## src/rtl/lsu_writeback.sv

```systemverilog
// Load/store unit between the execute datapath and data memory: one access at a time,
// byte-enabled stores, aligned and extended load writeback to the register file.
//
// state  | meaning
// IDLE   | ready for a request
// ACCESS | mem_req held until mem_ack or timeout
// WB     | one-cycle register-file write of load data
module lsu_writeback #(
  parameter int ACK_TIMEOUT = 16
) (
  input  logic        clk,
  input  logic        rst,
  input  logic        req_valid,
  output logic        req_ready,
  input  logic        req_we,
  input  logic [2:0]  req_funct3,
  input  logic [31:0] req_addr,
  input  logic [31:0] req_wdata,
  input  logic [4:0]  req_rd,
  output logic        mem_req,
  output logic        mem_we,
  output logic [31:0] mem_addr,
  output logic [31:0] mem_wdata,
  output logic [3:0]  mem_be,
  input  logic        mem_ack,
  input  logic [31:0] mem_rdata,
  output logic        rf_we,
  output logic [4:0]  rf_ad3,
  output logic [31:0] rf_wd3,
  output logic        busy,
  output logic        err
);

  typedef enum logic [1:0] {IDLE, ACCESS, WB} state_t;

  localparam int CW = (ACK_TIMEOUT > 1) ? $clog2(ACK_TIMEOUT) : 1;
  localparam logic [CW-1:0] TMO_LAST = CW'(ACK_TIMEOUT - 1);

  state_t        state, state_nxt;
  logic [CW-1:0] tmo_cnt;
  logic          we_r;
  logic [2:0]    f3_r;
  logic [1:0]    off_r;
  logic          accept, legal, timeout_hit;
  logic [3:0]    be_nxt;
  logic [31:0]   wdata_nxt;
  logic [31:0]   ld_val;
  logic [7:0]    ld_byte;
  logic [15:0]   ld_half;

  assign req_ready   = (state == IDLE);
  assign busy        = (state != IDLE);
  assign mem_req     = (state == ACCESS);
  assign mem_we      = mem_req & we_r;
  assign rf_we       = (state == WB) && (rf_ad3 != 5'd0);
  assign accept      = req_valid && req_ready;
  assign timeout_hit = (state == ACCESS) && !mem_ack && (tmo_cnt == TMO_LAST);

  always_comb begin
    legal = 1'b0;
    if (req_we) legal = (req_funct3 == 3'b000) || (req_funct3 == 3'b001) || (req_funct3 == 3'b010);
    else        legal = (req_funct3 == 3'b000) || (req_funct3 == 3'b001) || (req_funct3 == 3'b010)
                     || (req_funct3 == 3'b100) || (req_funct3 == 3'b101);
    if (req_funct3[1:0] == 2'b01 && req_addr[0])           legal = 1'b0;
    if (req_funct3[1:0] == 2'b10 && req_addr[1:0] != 2'b00) legal = 1'b0;
  end

  always_comb begin
    be_nxt    = 4'b1111;
    wdata_nxt = req_wdata;
    if (req_we) begin
      case (req_funct3[1:0])
        2'b00: begin
          be_nxt    = 4'b0001 << req_addr[1:0];
          wdata_nxt = {4{req_wdata[7:0]}};
        end
        2'b01: begin
          be_nxt    = req_addr[1] ? 4'b1100 : 4'b0011;
          wdata_nxt = {2{req_wdata[15:0]}};
        end
        default: be_nxt = 4'b1111;
      endcase
    end
  end

  always_comb begin
    ld_byte = mem_rdata[8*off_r +: 8];
    ld_half = off_r[1] ? mem_rdata[31:16] : mem_rdata[15:0];
    case (f3_r)
      3'b000:  ld_val = {{24{ld_byte[7]}}, ld_byte};
      3'b001:  ld_val = {{16{ld_half[15]}}, ld_half};
      3'b100:  ld_val = {24'd0, ld_byte};
      3'b101:  ld_val = {16'd0, ld_half};
      default: ld_val = mem_rdata;
    endcase
  end

  always_ff @(posedge clk) begin
    if (rst) state <= IDLE;
    else     state <= state_nxt;
  end

  always_comb begin
    state_nxt = state;
    case (state)
      IDLE:    if (accept && legal) state_nxt = ACCESS;
      ACCESS: begin
        if (mem_ack)          state_nxt = we_r ? IDLE : WB;
        else if (timeout_hit) state_nxt = IDLE;
      end
      WB:      state_nxt = IDLE;
      default: state_nxt = IDLE;
    endcase
  end

  always_ff @(posedge clk) begin
    if (rst) begin
      err       <= 1'b0;
      tmo_cnt   <= '0;
      we_r      <= 1'b0;
      f3_r      <= 3'b000;
      off_r     <= 2'b00;
      mem_addr  <= 32'd0;
      mem_wdata <= 32'd0;
      mem_be    <= 4'b0000;
      rf_ad3    <= 5'd0;
      rf_wd3    <= 32'd0;
    end else begin
      err <= (accept && !legal) || timeout_hit;
      if (accept && legal) begin
        tmo_cnt   <= '0;
        we_r      <= req_we;
        f3_r      <= req_funct3;
        off_r     <= req_addr[1:0];
        mem_addr  <= {req_addr[31:2], 2'b00};
        mem_wdata <= wdata_nxt;
        mem_be    <= be_nxt;
        rf_ad3    <= req_rd;
      end
      if (state == ACCESS && !mem_ack && !timeout_hit) tmo_cnt <= tmo_cnt + 1'b1;
      // load data is captured on the ack edge so WB drives a registered value
      if (state == ACCESS && mem_ack && !we_r) rf_wd3 <= ld_val;
    end
  end

endmodule

```

## config.mk

```make
export PLATFORM = ihp-sg13g2
export DESIGN_NAME = lsu_writeback
export DESIGN_NICKNAME = d
export VERILOG_FILES = /design/src/rtl/lsu_writeback.sv
export SDC_FILE = /design/constraint.sdc
export NUM_CORES = 1
export LEC_CHECK = 0
export BUFFER_PORTS_ARGS = -buffer_cell sg13g2_buf_2
export CAP_MARGIN = 20
export CORE_MARGIN = 35
export CORE_UTILIZATION = 58
export CTS_BUF_LIST = sg13g2_buf_2 sg13g2_buf_4 sg13g2_buf_8
export DETAILED_ROUTE_END_ITERATION = 10
export PLACE_DENSITY = 0.89
export SYNTH_ARGS = -nofsm -noshare
export SYNTH_HDL_FRONTEND = slang
export SYNTH_SLANG_ARGS = --single-unit
```

## constraint.sdc

```tcl
create_clock -name clk -period 1.7 [get_ports clk]
set_input_delay 0.34 -clock clk [delete_from_list [all_inputs] [get_ports clk]]
set_output_delay 0.34 -clock clk [all_outputs]
set_load 0.01 [all_outputs]
```

==> reports/metrics.cfg, run 1 <==
[timing]
rsz0062_at_grt=no
timing.final.crit_share=0.8495
tns_ns=0
tightest_slew_ns=0.5347
fmax_ghz=0.6924
whs_ns=0.2163
drv_fanout=1
finalCriticalPeriod_ns=1.444
relSlewSlack=0.7867
fin_skew_ns=0.009506
setup_viol=0
hold_violations=0
finalWorstSetupSlack_ns=0.2558
drv_slew=0

[cts]
cts_tree=done
cts.sinks=116
clockBufferDepth=3
clk_pin_slew_ns=0.03
cts_inserted_buffers=49
cts_setup_buffers=0
htree_num_levels=5
cts_resized=0
cts_hold_buf=0
clk_latency_ns=0.30
cts.root.buffer_cell=buf_8

[logic_synthesis]
syn_inst=687
avgSynthCellArea_sq_um=16.71
yosysWarnings=1
syn_area_sq_um=11480
synthFlopType=dfrbpq_1
synth_seq_cells=116
yosysSeqAreaShare=0.4950
ys_types=35
synth.largest_area_cell=dfrbpq_1
yosysTopAreaCellShare=0.4950
synthTopCellsByArea=dfrbpq_1, o21ai_1, a21oi_1, nand3_1, a221oi_1

[placement]
place_congestion=0.5856
post-place-ws_ns=0.1403
dp_hpwl_microns=27740
port_buffers=217

[grt]
antenna_found_initial=0
grt-ovfl-total=0
grt_pass1_wl_microns=50270
grt_max_degree=17
grt_pass1_vias=6515
grtUsageTotal=0.1010

[floorplan]
io_pins=220
die_w_microns=210.7
die_area_sq_um=44390
num_rows=36
core_sq_um=19140
taps=0
die_height_microns=210.7
start_util=0.5999

[route]
viasPerCell=6.011
antenna_left=0
first_iter_violations=547
drt-total-wl_microns=34890
routedWlPerCell_microns=31.37
num_vias=6684
drc=0
dr.pass1.iters=4

[finish]
final_util=0.8065
layout_common_cells=buf_2, dfrbpq_1, tiehi, o21ai_1, buf_1
areaGrowthSynthToFinish_pct=34.43
antennaDiodeCount=0
fillers=761
final_common_cell=buf_2
drive_gt1_frac=0.2644
fin_nets=1211

[setup_path]
critPathRequiredTime_ns=1.84
slowest_delay_ns=0.21
cp_top_family=simple AND/OR/NAND/NOR gates
cp-end-kind=register
cp_num_buf_inv=2
crit_path_cell_trace=nor2_1, and2_1, buf_1, buf_1, a21oi_1, nor3_1
crit_path_max_fanout=8
critPathArrivalTime_ns=1.58
cp_common_cell=buf_1
path_class=reg -> reg
start_kind=register
cpMaxStageDelayCell=buf_1

[pwr]
p_per_area_nw_per_um2=500.4
p_total_mw=7.724
vdd_drop_max_mv=6.324
power_leakage_nw=344.9

[job]
max_cap_violations=0

[status]
status=finished with violations
violations=fanout limit

[min_path]
hold_class=in -> reg

==> flip-flops by register name, summed over array words and instances (netlist names) <==
signal	flops
err	1
f3_r	3
mem_addr	30
mem_be	4
mem_wdata	32
off_r	2
rf_ad3	5
rf_wd3	32
state	2
tmo_cnt	4
we_r	1
==> metrics by stage <==
stage | area [sq um] | cells
finish | 15440 | 1112
global placement | 14210 | 1051
detailed placement | 14210 | 1051
floorplan | 12320 | 803
CTS | 15440 | 1112
global route | 15440 | 1112
==> area by class of cell <==
| cell class | count | area [sq um] | share of cell area |
|---|---|---|---|
| Inverter | 40 | 219.5 | 0.01422 |
| Clock inverter | 12 | 65.32 | 0.004232 |
| Multi-Input combinational cell | 454 | 4663 | 0.3021 |
| Clock buffer | 49 | 1156 | 0.07488 |
| Timing Repair Buffer | 323 | 2792 | 0.1809 |
| Tie cell | 118 | 856.4 | 0.05548 |
| Sequential cell | 116 | 5683 | 0.3682 |
==> synthesized netlist by cell type (15+ instances only) <==
master	n
nor3_1	18
nand3_1	57
nor2_1	17
buf_1	32
nand2_1	44
inv_1	39
buf_2	15
dfrbpq_1	116
or4_1	23
o21ai_1	94
mux2_1	19
a21o_1	15
a221oi_1	26
a21oi_1	69
==> worst paths after layout <==
path / slack (ns) / cells past startpoint / startpoint / endpoint
max: 0.26 / 6 / state[1] / mem_wdata[18]
min: 0.22 / 3 / req_addr[21] / mem_addr[21]
max reg2reg: 0.26 / 6 / state[1] / mem_wdata[18]
min reg2reg: 0.29 / 2 / mem_wdata[29] / mem_wdata[29]
==> kinds of logic (layout without fill, tap and decap cells) <==
logic type             after synthesis  in the layout  synth area share
AND/OR/NAND/NOR                    220            220            0.1871
AO/OA/AOI/OAI                      215            215            0.1890
flip-flops                         116            116            0.4950
buffers and inverters              115            424           0.09766
multiplexers                        19             19           0.03003
other                                2            118          0.001264
==> power by group <==
group / total [mW] / internal (mW) / switching (mW)
Combinational: 0.693 / 0.272 / 0.420
Clock: 3.14 / 2.12 / 1.01
Sequential: 3.89 / 3.85 / 0.0431
==> per-layer routing <==
metal | wire (microns) | part of all wire | global-route usage
Metal4 | 1850 | 0.053 | 0.004625
Metal2 | 18520 | 0.53 | 0.2618
Metal3 | 14510 | 0.42 | 0.1495
Metal5 | 0 | 0 | 0
==> tightest hold or removal path, delay by kind of cell <==
family                 cells  cell delay, ns
AOI/OAI and AO/OA          1            0.05
and+or+nand+nor            1            0.03
buffers and inverters      1            0.06
(Power assumes the default switching activity.)
==> run 2: changes to the inputs <==
ABC_AREA = 1   (was not set)
CORE_UTILIZATION = 53   (was 58)
PLACE_DENSITY = 0.82   (was 0.89)
clock period = 1.4 ns   (was 1.7 ns; I/O delays follow)
==> run 2 against run 1 <==
  * The flow still finishes with violations (fanout limit)
  * Cell area down 2.4%
  * Global-route usage down 1.2 points
  * Worst setup slack worse by 0.092 ns
  * First-iteration DRC count down 38%
  * Clock power up 20%
  * Clock skew down 0.0013 ns
  * Die area up 4.1%
  * Combinational power up 24%
  * Power up 22%
  * Worst hold slack worse by 0.045 ns
  * Count of clock-buffer cells in the layout unchanged
  * Routed wire length down 10%
  * Critical endpoint is now rf_wd3[18]
==> reports/metrics.cfg, run 2 <==
[min_path]
hold_path_depth=3  ; unchanged
hold_class=in -> reg
min_to=rf_wd3[2]
holdCritStartpoint=mem_rdata[2]

[setup_path]
cp-end-kind=register
worst-r2r-cell-count=7  ; +1
reg2reg_slack_ns=0.16  ; -0.09 ns
start_kind=register
crit_path_max_fanout=8  ; unchanged
path_class=reg -> reg
critPathArrivalTime_ns=1.40  ; -0.18 ns
regToRegEndpoint=rf_wd3[18]
critPathRequiredTime_ns=1.56  ; -0.28 ns
r2r-start=f3_r[1]

[logic_synthesis]
syn_inst=701  ; +2.0%
synth.largest_area_cell=dfrbpq_1
synthFlopType=dfrbpq_1
syn_area_sq_um=11140  ; -3.0%
synth_seq_cells=116  ; unchanged
yosysSeqAreaShare=0.5103  ; +0.01531
ys_types=27  ; -23%
avgSynthCellArea_sq_um=15.89  ; -4.9%
yosysMostFrequentCell=nor2_1
yosysWarnings=1  ; unchanged
synthTopCellsByArea=dfrbpq_1, nor2_1, o21ai_1, nor3_2, nand2_1
synth_top_cells_by_count=nor2_1, dfrbpq_1, o21ai_1
yosysTopAreaCellShare=0.5103  ; +0.01531

[route]
dr.pass1.iters=5  ; +1
routedWlPerCell_microns=28.05  ; -11%
first_iter_violations=339  ; -38%
drt-total-wl_microns=31330  ; -10%
antenna_left=0  ; unchanged
drc=0  ; unchanged
num_vias=5941  ; -11%
viasPerCell=5.319  ; -12%

[cts]
cts_tree=done
clockBufferDepth=3  ; unchanged
cts_setup_buffers=0  ; unchanged
cts_resized=0  ; unchanged
htree_num_levels=5  ; unchanged
clk_pin_slew_ns=0.02  ; about the same
cts.root.buffer_cell=buf_8
cts_inserted_buffers=49  ; unchanged
clk_latency_ns=0.30  ; about the same
cts.sinks=116  ; unchanged
cts_hold_buf=0  ; unchanged

[placement]
place_congestion=0.5836  ; -0.34%
dp_hpwl_microns=25740  ; -7.2%
port_buffers=217  ; unchanged
dp.cells=1056  ; +0.48%

[finish]
fillers=979  ; +29%
drive_gt1_frac=0.3160  ; +0.05164
final_cells=1117  ; +0.45%
layout_common_cells=buf_2, nor2_1, dfrbpq_1, tiehi, o21ai_1
final_common_cell=buf_2
seq_area_sq_um=5683  ; unchanged
antennaDiodeCount=0  ; unchanged
top_regs=mem_wdata: 32 flops, rf_wd3: 32 flops, mem_addr: 30 flops
multiInputGateArea_sq_um=4502  ; -3.5%
fin_nets=1216  ; +0.41%
areaGrowthSynthToFinish_pct=35.21

[status]
status=finished with violations
violations=fanout limit

[timing]
tns_ns=0  ; unchanged
drv_slew=0  ; unchanged
drv_fanout=1  ; unchanged
fmax_ghz=0.8091  ; +17%
finalCriticalPeriod_ns=1.236  ; -0.2083 ns
fin_skew_ns=0.008176  ; -0.001330 ns
setup_viol=0  ; unchanged
relSlewSlack=0.9002  ; +0.1134
rsz0062_at_grt=no
hold_violations=0  ; unchanged
timing.final.crit_share=0.8828  ; +0.03326
tightest_slew_ns=0.2503  ; -0.2844 ns

[floorplan]
num_rows=37  ; +2.8%
taps=0  ; unchanged
io_pins=220  ; unchanged
start_util=0.5511  ; -0.04879
core_sq_um=20210  ; +5.6%
die_height_microns=215.0  ; +2.0%
die_area_sq_um=46210  ; +4.1%
die_w_microns=215.0  ; +2.0%

[grt]
grt_max_degree=17  ; unchanged
grt-ovfl-total=0  ; unchanged
use_metal2=0.2192  ; -0.04253
grt_use_metal4=0.001993  ; -0.002632
grt_pass1_vias=6098  ; -6.4%
grtUsageTotal=0.08910  ; -0.01188
grt_pass1_wl_microns=45380  ; -9.7%
grt.metal3_usage=0.1431  ; -0.006405
grt_busiest_layer=Metal2
antenna_found_initial=0  ; unchanged

[pwr]
p_per_area_nw_per_um2=625.2  ; +25%
vdd_drop_max_mv=10.88  ; +72%
power_leakage_nw=415.1  ; +20%

[job]
max_cap_violations=0  ; unchanged

run 2: how the worst max path moves through the flow:
stage                     to  depth (start not counted)  slack, ns          start
6_report          rf_wd3[18]                          7       0.16        f3_r[1]
5_1_grt        mem_wdata[12]                          8       0.01       state[1]
4_1_cts                rf_we                          3       0.15      rf_ad3[2]
3_5_place_dp    mem_addr[26]                          9       0.06  req_funct3[0]
3_3_place_gp   mem_wdata[13]                          9       0.13  req_funct3[0]
2_1_floorplan   mem_addr[10]                         11       0.35  req_funct3[1]
run 2: through the flow:
stage                       util  hold slack, ns  setup slack, ns  total power [mW]  cell area (sq um)
after floorplan                -          0.2785           0.3464             5.314              11980
after global placement    0.6847          0.2934           0.1319             5.655              13840
after detailed placement  0.6847          0.2950          0.05512             5.677              13840
after CTS                 0.7452          0.1507           0.1521             9.437              15060
after global routing      0.7452          0.1418          0.01228             9.723              15060
final                     0.7452          0.1715           0.1641             9.413              15060
run 2: metal layers:
metal	share of wire	routed length [microns]	vias up
Metal2	0.52	16160	2665
Metal4	0.036	1118	0
Metal5	0	0	-
Metal1	-	-	3113
Metal3	0.45	14060	163
run 2: layout make-up:
type,instances,area share
repair buffers,287,0.1709
multi-input cells,496,0.2990
clock inverters,12,0.004338
inverters,39,0.01482
flip-flops and latches,116,0.3774
tie cells,118,0.05687
clock buffers,49,0.07676
run 2: report_power, final:
| part | internal (mW) | switching (mW) |
|---|---|---|
| clock | 2.58 | 1.19 |
| sequential | 4.72 | 0.0661 |
| combinational | 0.340 | 0.519 |
run 2: cells by family after synthesis:
logic type / after synthesis / share of synthesized area
and+or+nand+nor: 328 / 0.2608
AOI/OAI and AO/OA: 168 / 0.1434
DFF: 116 / 0.5103
buffers and inverters: 87 / 0.08423
other: 2 / 0.001303
run 2: worst max-delay path, stage by stage (launching register included):
cell	delay, ns
dfrbpq_1	0.24
buf_1	0.14
nor2_2	0.12
nand2_1	0.11
nand3_1	0.08
nand2_2	0.11
buf_1	0.19
a21oi_1	0.11
